===== src/rtl/hpu_ctrl_pkg.sv =====
`default_nettype none
// ============================================================================
// Module  : hpu_ctrl_pkg
// Brief   : State encodings, register word indices and CTRL bit positions
//           shared by the HDC run sequencer.
// Revision: 1.0 - initial release
// ============================================================================
package hpu_ctrl_pkg;

  typedef enum logic [2:0] {
    ST_IDLE  = 3'd0,
    ST_LOAD  = 3'd1,
    ST_EXEC  = 3'd2,
    ST_DRAIN = 3'd3,
    ST_DONE  = 3'd4,
    ST_ERR   = 3'd5
  } hv_state_e;

  localparam logic [2:0] c_REG_CTRL     = 3'd0;
  localparam logic [2:0] c_REG_STATUS   = 3'd1;
  localparam logic [2:0] c_REG_IN_LEN   = 3'd2;
  localparam logic [2:0] c_REG_OUT_LEN  = 3'd3;
  localparam logic [2:0] c_REG_IN_CNT   = 3'd4;
  localparam logic [2:0] c_REG_OUT_CNT  = 3'd5;
  localparam logic [2:0] c_REG_TO_LIMIT = 3'd6;

  localparam int c_CTRL_START_COM = 0;
  localparam int c_CTRL_START_RUN = 1;
  localparam int c_CTRL_ABORT     = 2;
  localparam int c_CTRL_IRQ_CLR   = 3;

  function automatic logic is_busy(input hv_state_e s);
    return (s == ST_LOAD) || (s == ST_EXEC) || (s == ST_DRAIN);
  endfunction

endpackage
`default_nettype wire


===== src/rtl/hv_run_sequencer_watchdog.sv =====
`default_nettype none
// ============================================================================
// Module  : hv_watchdog
// Brief   : Saturating idle-cycle counter; pulses expire on the cycle whose
//           count equals a nonzero limit.
// Revision: 1.0 - initial release
// ============================================================================
module hv_watchdog #(
  parameter int TO_W = 20
) (
  input  logic            clk,
  input  logic            rst_n,
  input  logic            enable,
  input  logic            clear,
  input  logic [TO_W-1:0] limit,
  output logic            expire
);

  logic [TO_W-1:0] r_cnt;
  logic [TO_W:0]   w_cnt_p1;

  // r_cnt holds completed idle cycles, so the current cycle is number r_cnt+1
  assign w_cnt_p1 = {1'b0, r_cnt} + {{TO_W{1'b0}}, 1'b1};
  assign expire   = enable && !clear && (limit != '0) && (w_cnt_p1 == {1'b0, limit});

  always_ff @(posedge clk or negedge rst_n) begin
    if (!rst_n) begin
      r_cnt <= '0;
    end else if (!enable || clear) begin
      r_cnt <= '0;
    end else if (r_cnt != '1) begin
      r_cnt <= w_cnt_p1[TO_W-1:0];
    end
  end

endmodule
`default_nettype wire


===== src/rtl/hv_run_sequencer.sv =====
`default_nettype none
// ============================================================================
// Module  : hv_run_sequencer
// Brief   : Job sequencer for the HDC accelerator: prepare/execute phases,
//           beat counting, watchdog, status registers and level interrupt.
// Revision: 1.0 - initial release
// ============================================================================
module hv_run_sequencer
  import hpu_ctrl_pkg::*;
#(
  parameter int CNT_W = 16,
  parameter int TO_W  = 20
) (
  input  logic        AXIS_ACLK,
  input  logic        AXIS_ARESETN,
  input  logic        reg_we,
  input  logic        reg_re,
  input  logic [2:0]  reg_addr,
  input  logic [31:0] reg_wdata,
  output logic [31:0] reg_rdata,
  output logic        reg_rvalid,
  input  logic        in_valid,
  input  logic        in_ready,
  input  logic        in_last,
  input  logic        out_valid,
  input  logic        out_ready,
  input  logic        out_last,
  output logic        com,
  output logic        run,
  output logic        busy,
  output logic        irq
);

  hv_state_e        r_state, w_state_nxt;
  logic [CNT_W-1:0] r_in_len, r_out_len, r_in_cnt, r_out_cnt;
  logic [CNT_W-1:0] w_in_cnt_nxt, w_out_cnt_nxt, w_in_cnt_inc, w_out_cnt_inc;
  logic [TO_W-1:0]  r_to_limit;
  logic             r_done, r_err_len, r_err_to, r_irq, r_com, r_run, r_busy;
  logic             w_done_nxt, w_err_len_nxt, w_err_to_nxt, w_irq_set;
  logic             w_in_hs, w_out_hs, w_wr_ctrl, w_start, w_abort, w_irq_clr;
  logic             w_idle_like, w_wd_expire, w_unused_wdata;

  assign w_in_hs     = in_valid & in_ready;
  assign w_out_hs    = out_valid & out_ready;
  assign w_wr_ctrl   = reg_we && (reg_addr == c_REG_CTRL);
  assign w_abort     = w_wr_ctrl && reg_wdata[c_CTRL_ABORT];
  assign w_irq_clr   = w_wr_ctrl && reg_wdata[c_CTRL_IRQ_CLR];
  assign w_idle_like = !is_busy(r_state);
  assign w_start     = w_wr_ctrl && !reg_wdata[c_CTRL_ABORT] && w_idle_like &&
                       (reg_wdata[c_CTRL_START_COM] || reg_wdata[c_CTRL_START_RUN]);
  assign w_unused_wdata = ^reg_wdata;

  assign w_in_cnt_inc  = (r_in_cnt  == '1) ? r_in_cnt  : r_in_cnt  + CNT_W'(1);
  assign w_out_cnt_inc = (r_out_cnt == '1) ? r_out_cnt : r_out_cnt + CNT_W'(1);

  // Idle-like states hold the watchdog at zero, which also gives a fresh count at start
  hv_watchdog #(.TO_W(TO_W)) u_watchdog (
    .clk    (AXIS_ACLK),
    .rst_n  (AXIS_ARESETN),
    .enable (r_busy),
    .clear  (w_in_hs | w_out_hs),
    .limit  (r_to_limit),
    .expire (w_wd_expire)
  );

  always_comb begin
    w_state_nxt   = r_state;
    w_in_cnt_nxt  = r_in_cnt;
    w_out_cnt_nxt = r_out_cnt;
    w_done_nxt    = r_done;
    w_err_len_nxt = r_err_len;
    w_err_to_nxt  = r_err_to;
    w_irq_set     = 1'b0;
    if (w_start) begin
      w_in_cnt_nxt  = '0;
      w_out_cnt_nxt = '0;
      w_done_nxt    = 1'b0;
      w_err_len_nxt = 1'b0;
      w_err_to_nxt  = 1'b0;
      if (r_in_len == '0) begin
        w_state_nxt   = ST_ERR;
        w_err_len_nxt = 1'b1;
        w_irq_set     = 1'b1;
      end else if (reg_wdata[c_CTRL_START_RUN]) begin
        w_state_nxt = ST_EXEC;
      end else begin
        w_state_nxt = ST_LOAD;
      end
    end else begin
      case (r_state)
        ST_LOAD, ST_EXEC: begin
          if (w_in_hs) begin
            w_in_cnt_nxt = w_in_cnt_inc;
            if (in_last && (w_in_cnt_inc != r_in_len)) w_err_len_nxt = 1'b1;
            if (w_in_cnt_inc == r_in_len) begin
              if (r_state == ST_LOAD) begin
                w_state_nxt = ST_DONE;
                w_done_nxt  = 1'b1;
                w_irq_set   = 1'b1;
              end else begin
                w_state_nxt = ST_DRAIN;
              end
            end
          end
        end
        ST_DRAIN: begin
          if (w_in_hs) w_err_len_nxt = 1'b1;
          if (w_out_hs) begin
            w_out_cnt_nxt = w_out_cnt_inc;
            if (out_last) begin
              w_state_nxt = ST_DONE;
              w_done_nxt  = 1'b1;
              w_irq_set   = 1'b1;
              if (w_out_cnt_inc != r_out_len) w_err_len_nxt = 1'b1;
            end
          end
        end
        default: ;
      endcase
      // Expiry overrides a completion landing on the same cycle
      if (w_wd_expire) begin
        w_state_nxt  = ST_ERR;
        w_err_to_nxt = 1'b1;
        w_done_nxt   = r_done;
        w_irq_set    = 1'b1;
      end
    end
    if (w_abort) begin
      w_state_nxt = ST_IDLE;
      w_done_nxt  = r_done;
      w_irq_set   = 1'b0;
    end
  end

  always_ff @(posedge AXIS_ACLK or negedge AXIS_ARESETN) begin
    if (!AXIS_ARESETN) begin
      r_state    <= ST_IDLE;
      r_in_len   <= '0;
      r_out_len  <= '0;
      r_to_limit <= '0;
      r_in_cnt   <= '0;
      r_out_cnt  <= '0;
      r_done     <= 1'b0;
      r_err_len  <= 1'b0;
      r_err_to   <= 1'b0;
      r_irq      <= 1'b0;
      r_com      <= 1'b0;
      r_run      <= 1'b0;
      r_busy     <= 1'b0;
      reg_rdata  <= '0;
      reg_rvalid <= 1'b0;
    end else begin
      r_state   <= w_state_nxt;
      r_in_cnt  <= w_in_cnt_nxt;
      r_out_cnt <= w_out_cnt_nxt;
      r_done    <= w_done_nxt;
      r_err_len <= w_err_len_nxt;
      r_err_to  <= w_err_to_nxt;
      r_irq     <= w_irq_set | (r_irq & ~w_irq_clr);
      r_com     <= (w_state_nxt == ST_LOAD);
      r_run     <= (w_state_nxt == ST_EXEC) || (w_state_nxt == ST_DRAIN);
      r_busy    <= is_busy(w_state_nxt);
      if (reg_we && !r_busy) begin
        case (reg_addr)
          c_REG_IN_LEN:   r_in_len   <= reg_wdata[CNT_W-1:0];
          c_REG_OUT_LEN:  r_out_len  <= reg_wdata[CNT_W-1:0];
          c_REG_TO_LIMIT: r_to_limit <= reg_wdata[TO_W-1:0];
          default: ;
        endcase
      end
      reg_rvalid <= reg_re;
      if (reg_re) begin
        case (reg_addr)
          c_REG_STATUS:   reg_rdata <= {26'b0, r_state, r_err_to, r_err_len, r_done};
          c_REG_IN_LEN:   reg_rdata <= 32'(r_in_len);
          c_REG_OUT_LEN:  reg_rdata <= 32'(r_out_len);
          c_REG_IN_CNT:   reg_rdata <= 32'(r_in_cnt);
          c_REG_OUT_CNT:  reg_rdata <= 32'(r_out_cnt);
          c_REG_TO_LIMIT: reg_rdata <= 32'(r_to_limit);
          default:        reg_rdata <= '0;
        endcase
      end
    end
  end

  assign com  = r_com;
  assign run  = r_run;
  assign busy = r_busy;
  assign irq  = r_irq;

endmodule
`default_nettype wire


===== config.mk =====
export PLATFORM = ihp-sg13g2
export DESIGN_NAME = hv_run_sequencer
export DESIGN_NICKNAME = d
export VERILOG_FILES = /design/src/rtl/hpu_ctrl_pkg.sv /design/src/rtl/hv_run_sequencer_watchdog.sv /design/src/rtl/hv_run_sequencer.sv
export SDC_FILE = /design/constraint.sdc
export NUM_CORES = 1
export LEC_CHECK = 0
export ABC_AREA = 1
export BUFFER_PORTS_ARGS = -buffer_cell sg13g2_buf_1
export CAP_MARGIN = 40
export CORE_MARGIN = 20
export CORE_UTILIZATION = 54
export DETAILED_ROUTE_END_ITERATION = 10
export PLACE_DENSITY = 0.79
export SLEW_MARGIN = 20
export SYNTH_ARGS = -nofsm -noshare
export SYNTH_HDL_FRONTEND = slang
export SYNTH_SLANG_ARGS = --single-unit

===== constraint.sdc =====
create_clock -name AXIS_ACLK -period 2 [get_ports AXIS_ACLK]
set_input_delay 0.5 -clock AXIS_ACLK [delete_from_list [all_inputs] [get_ports AXIS_ACLK]]
set_output_delay 0.5 -clock AXIS_ACLK [all_outputs]
set_load 0.02 [all_outputs]

===== ihp-sg13g2_excerpts/config.mk =====
# Excerpt of ihp-sg13g2/config.mk
# The design's config.mk overrides what is set with ?=.
export DONT_USE_CELLS += \
sg13g2_lgcp_1 \
sg13g2_sighold \
sg13g2_slgcp_1 \
sg13g2_dfrbp_2
export MIN_ROUTING_LAYER    ?= Metal2
export MAX_ROUTING_LAYER    ?= Metal5

===== ihp-sg13g2_excerpts/tech.lef =====
# Excerpt of ihp-sg13g2/lef/sg13g2_tech.lef
LAYER Metal1
  TYPE ROUTING ;
  DIRECTION HORIZONTAL ;
  PITCH 0.42 ;
  WIDTH 0.16 ;
END Metal1
LAYER Metal2
  TYPE ROUTING ;
  DIRECTION VERTICAL ;
  PITCH 0.48 ;
  WIDTH 0.20 ;
END Metal2
LAYER Metal3
  TYPE ROUTING ;
  DIRECTION HORIZONTAL ;
  PITCH 0.42 ;
  WIDTH 0.20 ;
END Metal3
LAYER Metal4
  TYPE ROUTING ;
  DIRECTION VERTICAL ;
  PITCH 0.48 ;
  WIDTH 0.20 ;
END Metal4
LAYER Metal5
  TYPE ROUTING ;
  DIRECTION HORIZONTAL ;
  PITCH 0.42 ;
  WIDTH 0.20 ;
END Metal5
# Excerpt of ihp-sg13g2/lef/sg13g2_stdcell.lef
SITE CoreSite
  CLASS CORE ;
  SIZE 0.48 BY 3.78 ;
END CoreSite

===== ihp-sg13g2_excerpts/setRC.tcl =====
# Excerpt of ihp-sg13g2/setRC.tcl
# kohm/um and pF/um, for estimates until the routed wires are extracted.
set_layer_rc -layer Metal2 -resistance 2.53519E-03 -capacitance 1.69121E-04
set_layer_rc -layer Metal3 -resistance 1.54329E-03 -capacitance 1.82832E-04
set_layer_rc -layer Metal4 -resistance 6.31424E-04 -capacitance 1.66454E-04
set_layer_rc -layer Metal5 -resistance 6.84051E-04 -capacitance 8.57431E-05
set_wire_rc -signal -resistance 2.07259E-03 -capacitance 1.73072E-04
set_wire_rc -clock -resistance 2.48603E-03 -capacitance 1.44812E-04

===== ihp-sg13g2_excerpts/cells.lib =====
/* Excerpt of the cell library that the flow read, with its values unchanged. It holds, for a
   selection of cell families, the type with the most instances after synthesis of run 1. It also
   covers part of the worst setup path after synthesis of run 1. Some of that path's arcs have their
   delay table, with only the index points near the path's slews and loads. Further tables are
   examples, with their first few index points only. Other cells, attributes and tables are omitted.
   */
/* ihp-sg13g2/lib/sg13g2_stdcell_typ_1p20V_25C.lib */
library (sg13g2_stdcell_typ_1p20V_25C) {
  delay_model : table_lookup;
  capacitive_load_unit (1,pf);
  leakage_power_unit : "1pW";
  time_unit : "1ns";
  voltage_unit : "1V";
  nom_temperature : 25;
  nom_voltage : 1.2;
  operating_conditions (sg13g2_stdcell_typ_1p20V_25C) {
    process : 1;
    temperature : 25;
    voltage : 1.2;
  }
  power_lut_template (POWER_7x7ds1) {
    variable_1 : input_transition_time;
    variable_2 : total_output_net_capacitance;
  }
  lu_table_template (TIMING_DELAY_7x7ds1) {
    variable_1 : input_net_transition;
    variable_2 : total_output_net_capacitance;
  }
  power_lut_template (passive_POWER_7x1ds1) {
    variable_1 : input_transition_time;
  }
  cell (sg13g2_buf_2) {
    area : 9.072;
    pin (X) {
      direction : "output";
      function : "A";
      timing () {
        related_pin : "A";
        timing_sense : positive_unate;
        timing_type : combinational;
        cell_fall (TIMING_DELAY_7x7ds1) {
          index_1 ("0.0186, 0.0966");
          index_2 ("0.001, 0.0468");
          values ( \
            "0.0610477, 0.122568", \
            "0.0973287, 0.160149" \
          );
        }
      }
    }
    pin (A) {
      direction : "input";
      capacitance : 0.00261926;
      rise_capacitance : 0.002663;
      fall_capacitance : 0.00257552;
    }
  }
  cell (sg13g2_dfrbpq_1) {
    area : 48.9888;
    cell_leakage_power : 510.516;
    pin (Q) {
      direction : "output";
      function : "IQ";
      timing () {
        related_pin : "CLK";
        timing_sense : non_unate;
        timing_type : rising_edge;
        cell_rise (TIMING_DELAY_7x7ds1) {
          index_1 ("0.0186, 0.0966, 0.174");
          index_2 ("0.001, 0.0234");
          values ( \
            "0.156312, 0.221556", \
            "0.193883, 0.259702", \
            "0.219552, 0.28525" \
          );
        }
      }
    }
    pin (CLK) {
      direction : "input";
      capacitance : 0.00276968;
      rise_capacitance : 0.00296935;
      fall_capacitance : 0.00253673;
      internal_power () {
        rise_power (passive_POWER_7x1ds1) {
          index_1 ("0.0186, 0.0966");
          values ( \
            "0.0110468, 0.0106605" \
          );
        }
      }
    }
    pin (D) {
      direction : "input";
      capacitance : 0.00141962;
      rise_capacitance : 0.00140953;
      fall_capacitance : 0.00142972;
    }
    pin (RESET_B) {
      direction : "input";
      capacitance : 0.00508666;
      rise_capacitance : 0.00509659;
      fall_capacitance : 0.00507838;
    }
    ff (IQ,IQN) {
      clear : "RESET_B'";
      clocked_on : "CLK";
      next_state : "D";
    }
  }
  cell (sg13g2_inv_1) {
    area : 5.4432;
    cell_leakage_power : 63.0032;
    pin (Y) {
      direction : "output";
      function : "!(A)";
    }
    pin (A) {
      direction : "input";
      capacitance : 0.00286745;
      rise_capacitance : 0.0029192;
      fall_capacitance : 0.00281571;
    }
  }
  cell (sg13g2_nand2_1) {
    area : 7.2576;
    cell_leakage_power : 81.2456;
    pin (Y) {
      direction : "output";
      function : "!(A*B)";
      internal_power () {
        related_pin : "B";
        rise_power (POWER_7x7ds1) {
          index_1 ("0.0186, 0.0966, 0.174");
          index_2 ("0.001, 0.0234, 0.039");
          values ( \
            "0.00191815, 0.00206323, 0.00203896", \
            "0.00176814, 0.00192937, 0.00193448", \
            "0.00188254, 0.00186873, 0.00190522" \
          );
        }
      }
    }
    pin (A) {
      direction : "input";
      capacitance : 0.00288593;
      rise_capacitance : 0.00292764;
      fall_capacitance : 0.00284422;
    }
    pin (B) {
      direction : "input";
      capacitance : 0.00297812;
      rise_capacitance : 0.00309603;
      fall_capacitance : 0.0028602;
    }
  }
  cell (sg13g2_nand3_1) {
    area : 9.072;
    pin (Y) {
      direction : "output";
      function : "!(A*B*C)";
      timing () {
        related_pin : "B";
        timing_sense : negative_unate;
        timing_type : combinational;
        cell_fall (TIMING_DELAY_7x7ds1) {
          index_1 ("0.0186, 0.0966");
          index_2 ("0.001, 0.0234, 0.039");
          values ( \
            "0.0533148, 0.188643, 0.281644", \
            "0.0793009, 0.223065, 0.316535" \
          );
        }
      }
    }
    pin (A) {
      direction : "input";
      capacitance : 0.00287977;
      rise_capacitance : 0.00291574;
      fall_capacitance : 0.0028438;
    }
    pin (B) {
      direction : "input";
      capacitance : 0.00300949;
      rise_capacitance : 0.00311491;
      fall_capacitance : 0.00290407;
    }
    pin (C) {
      direction : "input";
      capacitance : 0.00297917;
      rise_capacitance : 0.00310025;
      fall_capacitance : 0.00285809;
    }
  }
  cell (sg13g2_nor2_2) {
    area : 10.8864;
    pin (Y) {
      direction : "output";
      function : "!(A+B)";
      timing () {
        related_pin : "A";
        timing_sense : negative_unate;
        timing_type : combinational;
        cell_rise (TIMING_DELAY_7x7ds1) {
          index_1 ("0.0186, 0.0966");
          index_2 ("0.001, 0.0234");
          values ( \
            "0.0393946, 0.106203", \
            "0.0627281, 0.136898" \
          );
        }
      }
    }
    pin (A) {
      direction : "input";
      capacitance : 0.00580332;
      rise_capacitance : 0.0057576;
      fall_capacitance : 0.00584904;
    }
    pin (B) {
      direction : "input";
      capacitance : 0.00560432;
      rise_capacitance : 0.00575112;
      fall_capacitance : 0.00545751;
    }
  }
}

After elaboration in Yosys (flattened, before gate mapping)
Index checks and enable logic that the tools add are counted.
Widths: inputs -> output; s select.
{ "classes": {"n_eq_ne": 26, "n_bitwise": 7, "mux": 50, "n_reduce_logical": 40, "n_addsub": 3} }
{ "op_table": {"columns": ["op", "count"], "rows": [
  ["$mux 16", 8],
  ["$pmux 20 s6", 1],
  ["$mux 20", 2],
  ["$add 16x1->16 const B", 2],
  ["$eq 16x16->1 const B", 2],
  ["$ne 16x16->1", 2],
  ["$mux 3", 9],
  ["$mux 1", 25],
  ["$add 20x1->21 const B", 1],
  ["$eq 21x20->1", 1],
  ["$ne 20x20->1 const B", 1],
  ["$reduce_bool 20->1", 1],
  ["$eq 3x2->1 const B", 6],
  ["$ne 3x3->1 const B", 6],
  ["$eq 16x16->1", 1],
  ["$logic_not 16->1", 1],
  ["$reduce_bool 2->1", 6],
  ["$logic_and 1x1->1", 11],
  ["$reduce_and 2->1", 5],
  ["$eq 3x1->1 const B", 3],
  ["$eq 3x3->1 const B", 3],
  ["$reduce_and 8->1", 1],
  ["$logic_or 1x1->1", 7],
  ["$pmux 1 s2", 3],
  ["11 further kinds", 18]
]} }
{ "word_totals": {"in_bits": 45, "register_bits": 147} }

Logic depth before layout (Yosys ltp)
Gate-level depths: netlist of run 1.
{ "logic_depth": {"depth_word": 12, "mapped_depth": 28, "depth_no_buf": 27} }

Cells and area by module
From an unflattened synthesis of run 1, not the netlist that was laid out.
{ "unflattened": {"hier_cells": 956, "hier_area_um2": 13814.0} }
{ "modules_own_cells": {"columns": ["module", "area_per_inst_um2", "instances", "cells_per_inst"], "rows": [
  ["hv_run_sequencer", 11379.1, 1, 782],
  ["hv_watchdog", 2434.9, 1, 174]
]} }

Worst setup path before layout of run 1
OpenSTA, ideal clock, no wires.
{ "synth_timing": {"kind": "register to register", "from": "register r_in_cnt[0]", "to": "register r_com, in the netlist com", "required_time_ns": 1.884, "path_stages_with_launch": 26, "path_buffers": 5, "arrival_time_ns": 2.132, "period_less_slack_ns": 2.247, "setup_time_ns": 0.116, "setup_slack_ns": -0.247, "cell_sequence": "dfrbpq_1 -> buf_4 -> nand2_2 -> nor3_2 -> nand4_1 -> buf_2 -> nor3_2 -> nand4_1 -> buf_2 -> nor3_2 -> nand3_1 -> buf_4 -> buf_4 -> nand3_1 -> nand2_1 -> nor2_1 -> nand2_1 -> nor2_2 -> nand3_1 -> nand2_1 -> nand3_1 -> nand2_1 -> nand2_2 -> nor2b_1 -> nand2_2 -> inv_1"} }
{ "synth_via": {"elab_chain_cells": 10, "word_cells_on_any_way": 11, "cone_classes": "add/sub: 1; eq/ne: 3; mux: 7"} }
{ "synth_rtl": {"columns": ["element", "line", "rtl"], "rows": [
  ["start: declaration", "hv_run_sequencer.sv:35", "logic [CNT_W-1:0] r_in_len, r_out_len, r_in_cnt, r_out_cnt;"],
  ["start signal: assignment", "hv_run_sequencer.sv:154", "r_in_cnt <= w_in_cnt_nxt;"],
  ["$add 16x1->16 / $eq 16x16->1 (equally long branches)", "hv_run_sequencer.sv:53", "assign w_in_cnt_inc = (r_in_cnt == '1) ? r_in_cnt : r_in_cnt + CNT_W'(1);"],
  ["$mux 16 (*)", "hv_run_sequencer.sv:53", null],
  ["$eq 16x16->1 (*)", "hv_run_sequencer.sv:95", "if (w_in_cnt_inc == r_in_len) begin"],
  ["$mux 3 (*)", "hv_run_sequencer.sv:95", null],
  ["$mux 3 (*)", "hv_run_sequencer.sv:92", "if (w_in_hs) begin"],
  ["$pmux 3 s2 (*)", "hv_run_sequencer.sv:90", "case (r_state)"],
  ["$mux 3 (*)", "hv_run_sequencer.sv:121", "if (w_wd_expire) begin"],
  ["$mux 3 (*)", "hv_run_sequencer.sv:74", "if (w_start) begin"],
  ["$mux 3 (*)", "hv_run_sequencer.sv:128", "if (w_abort) begin"],
  ["$eq 3x1->1 (*)", "hv_run_sequencer.sv:160", "r_com <= (w_state_nxt == ST_LOAD);"],
  ["end signal: assignment", "hv_run_sequencer.sv:160", null],
  ["end: declaration", "hv_run_sequencer.sv:38", "logic r_done, r_err_len, r_err_to, r_irq, r_com, r_run, r_busy;"]
]} }
Every way passes the cells marked *; elsewhere a longest branch is shown, timed or not.
A chain may end at the register's enable or synchronous reset.

Final worst setup path of run 1
{ "layout_timing": {"from": "register u_watchdog.r_cnt[1]", "to": "register r_com, in the netlist com"} }
{ "layout_via": {"elab_chain_cells": 7} }
{ "layout_rtl": {"columns": ["element", "line", "rtl"], "rows": [
  ["start: declaration", "hv_run_sequencer_watchdog.sv:19", "logic [TO_W-1:0] r_cnt;"],
  ["start signal: assignment", "hv_run_sequencer_watchdog.sv:32", "r_cnt <= w_cnt_p1[TO_W-1:0];"],
  ["$add 20x1->21", "hv_run_sequencer_watchdog.sv:23", "assign w_cnt_p1 = {1'b0, r_cnt} + {{TO_W{1'b0}}, 1'b1};"],
  ["$eq 21x20->1", "hv_run_sequencer_watchdog.sv:24", "assign expire = enable && !clear && (limit != '0) && (w_cnt_p1 == {1'b0, limit});"],
  ["$logic_and 1x1->1", "hv_run_sequencer_watchdog.sv:24", null],
  ["$mux 3", "hv_run_sequencer.sv:121", null],
  ["$mux 3", "hv_run_sequencer.sv:74", null],
  ["$mux 3", "hv_run_sequencer.sv:128", null],
  ["$eq 3x1->1", "hv_run_sequencer.sv:160", null]
]} }
No other way between the ends.

The excerpt's cells in the synthesized netlist of run 1
{ "synth_cell_usage": {"columns": ["cell", "count", "area_um2"], "rows": [
  ["nand2_1", 208, 1509.6],
  ["dfrbpq_1", 135, 6613.5],
  ["inv_1", 122, 664.1],
  ["nand3_1", 49, 444.5],
  ["nor2_2", 11, 119.8],
  ["buf_2", 2, 18.1],
  ["other types (23)", 489, 4803.5],
  ["all cells", 1016, 14173.1]
]} }

Cell delays on the worst setup path before layout of run 1
OpenSTA, ideal clock, no wires.
{ "synth_launch": {"kind": "register to register", "launch_clock_arrival_ns": 0.0000} }
{ "synth_path_arcs": {"columns": ["cell", "pins", "edges", "in_slew_ns", "fanout", "output_load_pF", "cell_delay_ns", "t_out_ns"], "rows": [
  ["dfrbpq_1", "CLK -> Q", "rise -> rise", 0.0000, 1, 0.0039, 0.1557, 0.1557],
  ["buf_4", "A -> X", "rise -> rise", 0.0281, 6, 0.0231, 0.0941, 0.2497],
  ["nand2_2", "B -> Y", "rise -> fall", 0.0405, 3, 0.0136, 0.0687, 0.3184],
  ["nor3_2", "C -> Y", "fall -> rise", 0.0618, 4, 0.0132, 0.1153, 0.4337],
  ["nand4_1", "A -> Y", "rise -> fall", 0.1229, 1, 0.0026, 0.1030, 0.5367],
  ["buf_2", "A -> X", "fall -> fall", 0.0828, 4, 0.0165, 0.1120, 0.6488],
  ["nor3_2", "C -> Y", "fall -> rise", 0.0399, 5, 0.0162, 0.1219, 0.7707],
  ["nand4_1", "A -> Y", "rise -> fall", 0.1388, 1, 0.0026, 0.1070, 0.8776],
  ["buf_2", "A -> X", "fall -> fall", 0.0854, 4, 0.0165, 0.1133, 0.9910],
  ["nor3_2", "C -> Y", "fall -> rise", 0.0399, 5, 0.0152, 0.1175, 1.1084],
  ["nand3_1", "A -> Y", "rise -> fall", 0.1330, 1, 0.0036, 0.0948, 1.2033],
  ["buf_4", "A -> X", "fall -> fall", 0.0733, 8, 0.0242, 0.1049, 1.3082],
  ["(+2 left out)", null, null, null, null, null, null, null],
  ["nand2_1", "B -> Y", "rise -> fall", 0.0402, 2, 0.0061, 0.0640, 1.4990],
  ["nor2_1", "A -> Y", "fall -> rise", 0.0484, 1, 0.0029, 0.0625, 1.5615],
  ["nand2_1", "A -> Y", "rise -> fall", 0.0486, 1, 0.0058, 0.0608, 1.6223],
  ["nor2_2", "A -> Y", "fall -> rise", 0.0503, 3, 0.0093, 0.0748, 1.6971],
  ["nand3_1", "B -> Y", "rise -> fall", 0.0608, 1, 0.0028, 0.0789, 1.7760],
  ["nand2_1", "A -> Y", "fall -> rise", 0.0554, 1, 0.0031, 0.0396, 1.8157],
  ["nand3_1", "B -> Y", "rise -> fall", 0.0306, 1, 0.0028, 0.0685, 1.8842],
  ["nand2_1", "A -> Y", "fall -> rise", 0.0525, 1, 0.0057, 0.0472, 1.9314],
  ["nand2_2", "A -> Y", "rise -> fall", 0.0397, 2, 0.0057, 0.0442, 1.9756],
  ["nor2b_1", "A -> Y", "fall -> rise", 0.0346, 1, 0.0057, 0.0683, 2.0440],
  ["nand2_2", "A -> Y", "rise -> fall", 0.0681, 2, 0.0083, 0.0592, 2.1031],
  ["inv_1", "A -> Y", "fall -> rise", 0.0456, 1, 0.0014, 0.0286, 2.1317]
]} }
{ "synth_capture": {"arrival_time_ns": 2.1317, "required_time_ns": 1.8844, "setup_slack_ns": -0.2474} }

==> results of run 1 <==
-- metrics by stage --
| step | util | power [mW] | cell area (sq um) | TNS [ps] | setup slack [ps] |
|---|---|---|---|---|---|
| finish | 0.710 | 11.4 | 18200 | -7400 | -519 |
| global placement | 0.630 | 7.63 | 16200 | -4820 | -436 |
| detailed placement | 0.630 | 7.73 | 16200 | -7350 | -536 |
| global route | 0.710 | 11.8 | 18200 | -12690 | -697 |
| floorplan | - | 6.72 | 14300 | -1350 | -233 |
| CTS | 0.702 | 11.2 | 18000 | -4600 | -433 |
-- power groups by stage --
stage / Combinational (mW) / Clock (mW) / Sequential, mW
2_1_floorplan: 1.61 / 0 / 5.11
3_3_place_gp: 2.41 / 0 / 5.22
3_5_place_dp: 2.49 / 0 / 5.24
4_1_cts: 2.58 / 3.40 / 5.22
5_1_grt: 2.98 / 3.53 / 5.30
6_report: 2.71 / 3.40 / 5.24
-- layer usage --
metal	up-vias	global-route usage	wire length, microns
Metal5	-	0	74
Metal2	3828	0.283	17300
Metal1	4109	-	-
Metal4	13	0.00452	2660
Metal3	418	0.183	16100
-- sequential cells by signal (all words and copies together), names as in the netlist --
| signal | count |
|---|---|
| busy | 1 |
| com | 1 |
| irq | 1 |
| r_done | 1 |
| r_err_len | 1 |
| r_err_to | 1 |
| r_in_cnt | 16 |
| r_in_len | 16 |
| r_out_cnt | 16 |
| r_out_len | 16 |
| r_state | 3 |
| r_to_limit | 20 |
| reg_rdata | 20 |
| reg_rvalid | 1 |
| run | 1 |
| u_watchdog.r_cnt | 20 |
-- cell families (layout without fill, tap and decap cells) --
family          Yosys count  after routing  synth area share
flops                   135            135             0.467
other cells               1             12          0.000512
compound gates          210            210             0.147
buf+inv                 178            506            0.0795
simple gates            447            447             0.260
xor+xnor                 45             45            0.0461
-- final timing paths --
path	startpoint	slack, ps	depth (start not counted)	endpoint
max	u_watchdog.r_cnt[1]	-520	24	com
min	reg_re	240	1	reg_rvalid
max reg2reg	u_watchdog.r_cnt[1]	-520	24	com
min reg2reg	reg_rdata[3]	290	2	reg_rdata[3]
max in group asynchronous	AXIS_ARESETN	1000	3	u_watchdog.r_cnt[5]
min in group asynchronous	AXIS_ARESETN	630	2	reg_rdata[16]
-- area by class of cell --
class | instances | area share
clock inverters | 7 | 0.00209
repair buffers | 325 | 0.146
flip-flops and latches | 135 | 0.363
tie cells | 12 | 0.00478
inverters | 125 | 0.0379
multi-input cells | 702 | 0.364
clock buffers | 49 | 0.0825
-- timing repair --
action                                  CTS  global route
resized for setup                        44            29
endpoints found under the setup margin   29            32
setup buffers                            14            10
pin swaps                                14            20
-- cells in the final DEF (no fill, tap or decap), types with 10 or more instances in the layout --
| cell | Yosys | layout |
|---|---|---|
| buf_1 | 45 | 286 |
| nor2_1 | 67 | 53 |
| dfrbpq_1 | 135 | 133 |
| inv_1 | 122 | 128 |
| buf_8 | 1 | 44 |
| nand4_1 | 16 | 16 |
| o21ai_1 | 105 | 105 |
| a21o_1 | 12 | 12 |
| nor2_2 | 11 | 25 |
| buf_2 | 2 | 20 |
| nand2b_1 | 27 | 26 |
| xnor2_1 | 35 | 35 |
| xor2_1 | 10 | 10 |
| tielo | 1 | 12 |
| nand3_1 | 49 | 49 |
| a21oi_1 | 50 | 41 |
| nand2_1 | 208 | 189 |
| nor3_1 | 21 | 17 |
| buf_16 | 0 | 17 |
| a221oi_1 | 16 | 16 |
| nand2_2 | 12 | 31 |
| nor2b_1 | 12 | 11 |
| a22oi_1 | 27 | 27 |
==> out/metrics.yaml, run 1 <==
status: "complete, but fails checks"
failed_checks: "max-fanout violations, negative setup slack"
slew_headroom: 0.844
grt-ovfl-total: 0
vias: 8368
slew_viol_final: 0
switching_share: 0.275
critPathTopFamily: "simple AND/OR/NAND/NOR gates"
p_leak_nw: 599
fanout_violations: 1
synthDistinctLibCells: 29
start_util: 0.552
yosysMostFrequentCell: "nand2_1"
grt_max_degree: 17
avgSynthCellArea_sq_um: 14.0
vias_per_cell: 6.18
fin_cells: 1355
p_int_mw: 8.23
diodes: 0
dieHeight_microns: 202
yosysTopAreaCellShare: 0.467
dieArea_sq_mm: 0.0408
clockBufferDepth: 3
grt_use_total: 0.115
drv_cap: 0
coreArea_sq_mm: 0.0257
finClkSkew_ps: 9.55
synth.area.top_cells: "dfrbpq_1 47%, nand2_1 11%, o21ai_1 6.7%, inv_1 4.7%, xnor2_1 3.6%"
multi_input_area_sq_mm: 0.00663
crit_path_start_kind: "flip-flop"
drt_first_iter_violations: 692
wl_per_cell_microns: 26.6
fmax_ghz: 0.397
irDropWorstVdd_uv: 12800
finalCritPeriodShare: 1.26
clk_latency_ps: 360
regArea_sq_mm: 0.00662
crit_required_ps: 2250
cts_buffers: 49
switching_power_mw: 3.13
portBuffers: 57
ys_warn_count: 1
gp_congestion: 0.524
path_buf_inv: 4
hold_class: "input port to flip-flop"
drive_gt1_frac: 0.125
antenna_found_initial: 0
netlist_instances: 1016
die_w_microns: 202
synthFlopType: "dfrbpq_1"
clock_tree.htree_level_count: 5
cp_slowest_cell: "dfrbpq_1"
yosysSeqAreaShare: 0.467
nets: 1395
pwr-share-clk: 0.300
grt_pass1_wl_mm: 54.8
fill_cells: 1173
synth.top_cells.by_count: "208 x nand2_1, 135 x dfrbpq_1, 122 x inv_1"
fin_ws_ps: -519
clkSlewWorstSetupHoldPaths_ps: 30
ant_nets: 0
period_needed_ps: 2520
ys_ff_latch: 135
synth_area_sq_mm: 0.0142
cp.arrival_ps: 2770
path_cells: "nand3_1 -> buf_4 -> nor2_2 -> nand3_1 -> nor2_2 -> nand3_1 -> inv_2 -> buf_1 -> nand3_1 -> nor2_2 -> nand3_1 -> nand3_1 -> nand2_2 -> nor2_2 -> nand2_1 -> nor2_1 -> nand2_1 -> nor2_2 -> nand2_1 -> nor2_2 -> nand3b_1 -> nor2b_2 -> nand2_2 -> inv_1"
crit_path_end_kind: "flip-flop"
rsz0062_at_grt: "yes"
hold_viol: 0
seqPwrFrac: 0.461
yosys.area.top_type: "dfrbpq_1"
setup_viol: 29
route.detailed.drc: 0
p_comb_frac: 0.239
cts_hold_buffers: 0
cts-root-buf: "buf_8"
areaGrowthSynthToFinish_pct: 28.6
hold_ws_ps: 237
worst_slew_pin_slew_ps: 392
wl_mm: 36.1
firstDrtPassIters: 6
pwr_density_cell_mw_per_mm2: 623
slowest_delay_ps: 200
cp_max_fo: 3
grt_pass1_vias: 8070
dp_hpwl_mm: 26.9
cts_tree: "built"
placed_cells: 1276
rows: 42
cts.sinks: 135
ios: 82
critPathKind: "flip-flop to flip-flop"
n_tap_cell: 0
Power figures use the tool's default switching activity.
==> run 2: changes to the inputs <==
--- a/config.mk
+++ b/config.mk
@@ -9,9 +9,8 @@
 export BUFFER_PORTS_ARGS = -buffer_cell sg13g2_buf_1
 export CAP_MARGIN = 40
 export CORE_MARGIN = 20
-export CORE_UTILIZATION = 54
+export CORE_UTILIZATION = 30
 export DETAILED_ROUTE_END_ITERATION = 10
-export PLACE_DENSITY = 0.79
 export SLEW_MARGIN = 20
 export SYNTH_ARGS = -nofsm -noshare
 export SYNTH_HDL_FRONTEND = slang
==> run 2 against run 1 <==
Compared with the run above:
- die area grew 62%
- sequential power is essentially flat
- first-iteration DRC count is 41% lower
- hold slack got worse by 8.3 ps
- clock skew is essentially flat
- the flow still finishes with violations (max-fanout violations, negative setup slack)
- sequential share of layout area grew 0.098 points
- via count shrank 4.5%
==> out/metrics.yaml, run 2 (same netlist as run 1, synthesis figures left out) <==
nets: 1403
multi_input_area_sq_mm: 0.00659
irDropWorstVdd_uv: 18300
drv_cap: 0
start_util: 0.309
p_int_mw: 8.24
rows: 56
path_cells: "nand3_1 -> nor2_2 -> nand3_1 -> buf_1 -> buf_1 -> buf_1 -> nand2_1 -> a21oi_1 -> nor3_1 -> nand3_1 -> nor3_1 -> nand3_1 -> nor3_1 -> nand3_1 -> nor2_2 -> nand2_2 -> nor2_2 -> nor2_2 -> nand2_2 -> nand2_2 -> nand2_2 -> nand2_2 -> nand2_2 -> nand2_2"
fanout_violations: 1
cts_buffers: 49
path_buf_inv: 3
wl_mm: 35.9
setup_viol: 21
vias_per_cell: 5.86
fmax_ghz: 0.432
gp_congestion: 0.528
cts-root-buf: "buf_8"
cp_slowest_cell: "nor3_1"
cts_tree: "built"
ant_nets: 0
dieHeight_microns: 257
vias: 7990
slew_viol_final: 0
grt-ovfl-total: 0
crit_top_cell: "nand2_2"
cp.arrival_ps: 2570
cts.sinks: 135
dp_hpwl_mm: 28.6
dieArea_sq_mm: 0.0662
crit_path_start: "u_watchdog.r_cnt[0]"
antenna_found_initial: 0
slew_headroom: 0.854
hold_viol: 0
failed_checks: "max-fanout violations, negative setup slack"
portBuffers: 57
slowest_delay_ps: 190
route.detailed.drc: 0
critPathTopFamily: "simple AND/OR/NAND/NOR gates"
place_ws_ps: -577
status: "complete, but fails checks"
switching_power_mw: 3.06
p_comb_frac: 0.237
wl_per_cell_microns: 26.3
worst_slew_pin_slew_ps: 367
finClkSkew_ps: 9.99
switching_share: 0.271
fill_cells: 2935
power.total_mw: 11.3
clkSlewWorstSetupHoldPaths_ps: 20
grt_max_degree: 17
crit_required_ps: 2250
critPathKind: "flip-flop to flip-flop"
n_tap_cell: 0
clockBufferDepth: 3
pwr-share-clk: 0.301
clk_latency_ps: 370
fin_ws_ps: -315
layout_common_cells: "303 x buf_1, 195 x nand2_1, 133 x dfrbpq_1"
drive_gt1_frac: 0.109
crit_path_end_kind: "flip-flop"
fin_area_sq_mm: 0.0182
areaGrowthSynthToFinish_pct: 28.3
die_w_microns: 257
pwr_density_cell_mw_per_mm2: 622
crit_path_start_kind: "flip-flop"
r2r_start: "u_watchdog.r_cnt[0]"
hp-start: "reg_re"
grt_pass1_vias: 8056
p_leak_nw: 1830
place_area_sq_mm: 0.0163
ios: 82
drt_first_iter_violations: 406
finalCritPeriodShare: 1.16
clock_tree.htree_level_count: 5
grt_pass1_wl_mm: 54.6
grt_use_total: 0.0723
period_needed_ps: 2310
hold_class: "input port to flip-flop"
cp_max_fo: 3
diodes: 0
layout_commonest_cell: "buf_1"
largestRegisters: "r_to_limit x20, reg_rdata x20, u_watchdog.r_cnt x20"
rsz0062_at_grt: "yes"
coreArea_sq_mm: 0.0459
regArea_sq_mm: 0.00662
seqPwrFrac: 0.461
firstDrtPassIters: 5
run 2: changes by cell type in the layout (fill, tap and decap cells not counted), moves of 3 or more:
cell,change
nor3_2,-3
nor2_1,+8
buf_8,-4
buf_1,+17
nor2_2,-8
a21oi_2,+5
nand2_1,+6
nand2_2,-6
buf_2,-5
a21oi_1,-5
nor3_1,+3
run 2: metrics by stage:
| step | cells | hold slack [ps] | util | TNS, ps |
|---|---|---|---|---|
| after global routing | 1364 | 205 | 0.396 | -8830 |
| after CTS | 1362 | 204 | 0.393 | -2740 |
| after floorplan | 1027 | 268 | - | -1350 |
| after global placement | 1293 | 279 | 0.354 | -5610 |
| after detailed placement | 1293 | 285 | 0.354 | -7270 |
| final | 1364 | 228 | 0.396 | -3010 |
run 2: routing by layer:
| layer | GRT usage | up-vias | routed length, microns |
|---|---|---|---|
| Metal1 | - | 4129 | - |
| Metal2 | 0.168 | 3653 | 17600 |
| Metal3 | 0.125 | 208 | 17100 |
| Metal4 | 0.00105 | 0 | 1270 |
| Metal5 | 0 | - | 0 |
run 2: power groups by stage:
stage	clock network [mW]	logic (mW)	registers [mW]
after floorplan	0	1.61	5.11
final	3.41	2.68	5.21
after CTS	3.42	2.63	5.20
after global routing	3.56	2.98	5.27
after detailed placement	0	2.59	5.23
after global placement	0	2.55	5.22
run 2: worst reg2reg max path, stage by stage (launching register included):
cell and delay, ps:
dfrbpq_1 180, nand3_1 140, nor2_2 80, nand3_1 110
buf_1 90, buf_1 60, buf_1 60, nand2_1 60
a21oi_1 90, nor3_1 190, nand3_1 120, nor3_1 110
nand3_1 100, nor3_1 120, nand3_1 120, nor2_2 70
nand2_2 60, nor2_2 100, nor2_2 60, nand2_2 40
nand2_2 50, nand2_2 40, nand2_2 50, nand2_2 50
nand2_2 40
run 2: layout make-up:
cell class                      instances  area share
Sequential cell                       135       0.364
Multi-Input combinational cell        702       0.362
Timing Repair Buffer                  333       0.146
Clock buffer                           50      0.0831
Inverter                              125      0.0379
Tie cell                               12     0.00479
Clock inverter                          7     0.00210
run 2: what timing repair did:
| action | in CTS | in global routing |
|---|---|---|
| hold buffers | 0 | 0 |
| hold endpoints to repair | 0 | 0 |
| gates resized for setup | 26 | 22 |
| setup endpoints to repair | 27 | 32 |
| setup buffers | 12 | 2 |
| pin swaps | 10 | 5 |
run 2: worst paths after layout:
path | to | slack, ps | cells past startpoint
setup / recovery | busy | -310 | 24
hold / removal | reg_rvalid | 230 | 1
setup reg to reg | busy | -310 | 24
hold reg to reg | reg_rdata[3] | 290 | 2
max in group asynchronous | busy | 940 | 4
min in group asynchronous | r_out_cnt[11] | 620 | 2
==> run 3: changes to the inputs <==
--- a/config.mk
+++ b/config.mk
@@ -5,7 +5,6 @@
 export SDC_FILE = /design/constraint.sdc
 export NUM_CORES = 1
 export LEC_CHECK = 0
-export ABC_AREA = 1
 export BUFFER_PORTS_ARGS = -buffer_cell sg13g2_buf_1
 export CAP_MARGIN = 40
 export CORE_MARGIN = 20
==> run 3 against run 2 <==
Compared with the run above:
- the run still ends with max-fanout violations, negative setup slack unresolved
- non-clock buffer count decreased by 86
- routed wire length up 9.4%
- clock-buffer cell count down 1
- final cell count down 9.9%
- maximum frequency rose by 11%
- largest cell class is now multi-input gates
- setup slack better by 230 ps
- largest power group unchanged
- flip-flop and latch count is the same
- cell area rose by 1.7%
- synthesized area increased by 13%
- global-route usage down 0.32 points
- critical path type unchanged
- synthesized cell count increased by 4.1%
==> out/metrics.yaml, run 3 <==
nets: 1269
vias_per_cell: 6.86
layout_common_cells: "215 x buf_1, 127 x dfrbpq_1, 89 x a21oi_1"
setup_viol: 7
dieArea_sq_mm: 0.0735
hold-path-endpoint: "r_to_limit[17]"
portBuffers: 57
diodes: 0
clk_latency_ps: 380
drive_gt1_frac: 0.0879
fin_ws_ps: -81.0
hold_class: "input port to flip-flop"
fill_cells: 3320
r2r_slack_ps: -80
yosysTopAreaCellShare: 0.413
cts-root-buf: "buf_8"
crit_path_end_kind: "flip-flop"
grt-ovfl-total: 0
n_tap_cell: 0
layout_commonest_cell: "buf_1"
rsz0062_at_grt: "yes"
cp.arrival_ps: 2310
rr_worst_depth: 11
failed_checks: "max-fanout violations, negative setup slack"
clock_tree.htree_level_count: 5
drv_cap: 0
finClkSkew_ps: 19.6
wl_mm: 39.3
hold_ws_ps: 285
period_needed_ps: 2080
synth.top_cells.by_count: "135 x dfrbpq_1, 118 x buf_1, 90 x a21oi_1"
cts_buffers: 49
slew_headroom: 0.855
yosysSeqAreaShare: 0.413
firstDrtPassIters: 5
grt_max_degree: 17
yosysMostFrequentCell: "dfrbpq_1"
ys_warn_count: 1
fanout_violations: 1
antenna_found_initial: 0
holdPathStages: 3
wl_per_cell_microns: 32.0
dp_hpwl_mm: 30.3
crit_required_ps: 2230
clockBufferDepth: 3
grt_use_total: 0.0691
status: "complete, but fails checks"
fin_setup_tns_ps: -305
cts.sinks: 135
clkSlewWorstSetupHoldPaths_ps: 30
yosys.area.top_type: "dfrbpq_1"
crit_path_start_kind: "flip-flop"
dieHeight_microns: 271
rows: 60
cts_hold_buffers: 0
slew_viol_final: 0
synth.area.top_cells: "dfrbpq_1 41%, mux2_1 8.6%, buf_1 5.3%, a21oi_1 5.1%, a221oi_1 3.2%"
r2r_start: "r_in_cnt[14]"
ios: 82
coreArea_sq_mm: 0.0523
areaGrowthSynthToFinish_pct: 15.5
fmax_ghz: 0.481
cts_tree: "built"
synth_area_sq_mm: 0.0160
route.detailed.drc: 0
ant_nets: 0
worst_slew_pin_slew_ps: 363
die_w_microns: 271
cp_max_fo: 4
power.total_mw: 11.3
start_util: 0.306
netlist_instances: 1058
synthDistinctLibCells: 33
irDropWorstVdd_uv: 9290
largestRegisters: "r_to_limit x20, reg_rdata x20, u_watchdog.r_cnt x20"
ys_ff_latch: 135
vias: 8425
hold_viol: 0
hp-start: "reg_wdata[17]"
pwr_density_cell_mw_per_mm2: 609
regToRegEndpoint: "irq"
grt_pass1_vias: 8136
synthFlopType: "dfrbpq_1"
grt_pass1_wl_mm: 58.2
critPathKind: "flip-flop to flip-flop"
p_leak_nw: 2220
finalCritPeriodShare: 1.04
gp_congestion: 0.514
drt_first_iter_violations: 634
avgSynthCellArea_sq_um: 15.1
crit_path_start: "r_in_cnt[14]"
==> run 3: layout make-up <==
type                       instances  area (sq um)  share of cell area
sequential                       135          6630               0.358
tie                               12          87.1             0.00471
multi-input combinational        732          8070               0.436
inverter                          47           256              0.0138
clock buffer                      49          1500              0.0813
timing repair buffer             247          1920               0.104
clock inverter                     7          38.1             0.00206
==> run 3: critical path: stages, from the launching register on <==
cell and delay (ps):
dfrbpq_2 190, nand4_1 170, buf_2 140, nor4_2 170
buf_2 140, a22oi_1 90, o21ai_1 180, o21ai_1 140
or4_1 300, or3_1 190, a21o_1 140, o21ai_1 90
==> run 3: where the power goes <==
part	internal (mW)	switching, mW
logic	1.15	1.32
clock network	2.38	1.00
registers	4.69	0.717
total	8.23	3.04
==> run 3: layer usage <==
| metal | vias up | wire length (microns) | GRT usage |
|---|---|---|---|
| Metal1 | 4146 | - | - |
| Metal2 | 3906 | 18600 | 0.161 |
| Metal5 | - | 77 | 0.000470 |
| Metal4 | 6 | 2070 | 0.00183 |
| Metal3 | 367 | 18600 | 0.118 |
==> run 3: worst max-delay path by stage <==
stage	to	slack [ps]	cells past startpoint
floorplan	busy	80	12
global placement	com	70	10
detailed placement	com	20	9
CTS	com	8	9
global route	irq	-220	11
finish	irq	-80	11
==> run 3: per-stage QoR <==
stage | std cells | utilization | instance area, sq um | worst slack (ps)
2_1_floorplan | 1069 | - | 16100 | 81.3
3_3_place_gp | 1128 | 0.316 | 16500 | 65.7
3_5_place_dp | 1128 | 0.316 | 16500 | 18.6
6_report | 1229 | 0.354 | 18500 | -81.0
4_1_cts | 1190 | 0.347 | 18100 | 8.47
5_1_grt | 1229 | 0.354 | 18500 | -224
==> run 3: kinds of logic (layout without fill, tap and decap cells) <==
| group | after synthesis | in the layout | synth area share |
|---|---|---|---|
| xor gates and xnor gates | 50 | 50 | 0.0453 |
| DFF | 135 | 135 | 0.413 |
| AOI/OAI and AO/OA | 225 | 225 | 0.145 |
| other | 1 | 12 | 0.000453 |
| muxes | 76 | 76 | 0.0861 |
| and+or+nand+nor | 381 | 381 | 0.223 |
| buffers and inverters | 190 | 350 | 0.0868 |
==> run 3: what timing repair did <==
item,4_1_cts,5_1_grt
gates resized for setup,0,22
hold endpoints to repair,0,0
pin swaps,2,21
setup buffers,6,40
setup endpoints to repair,3,9
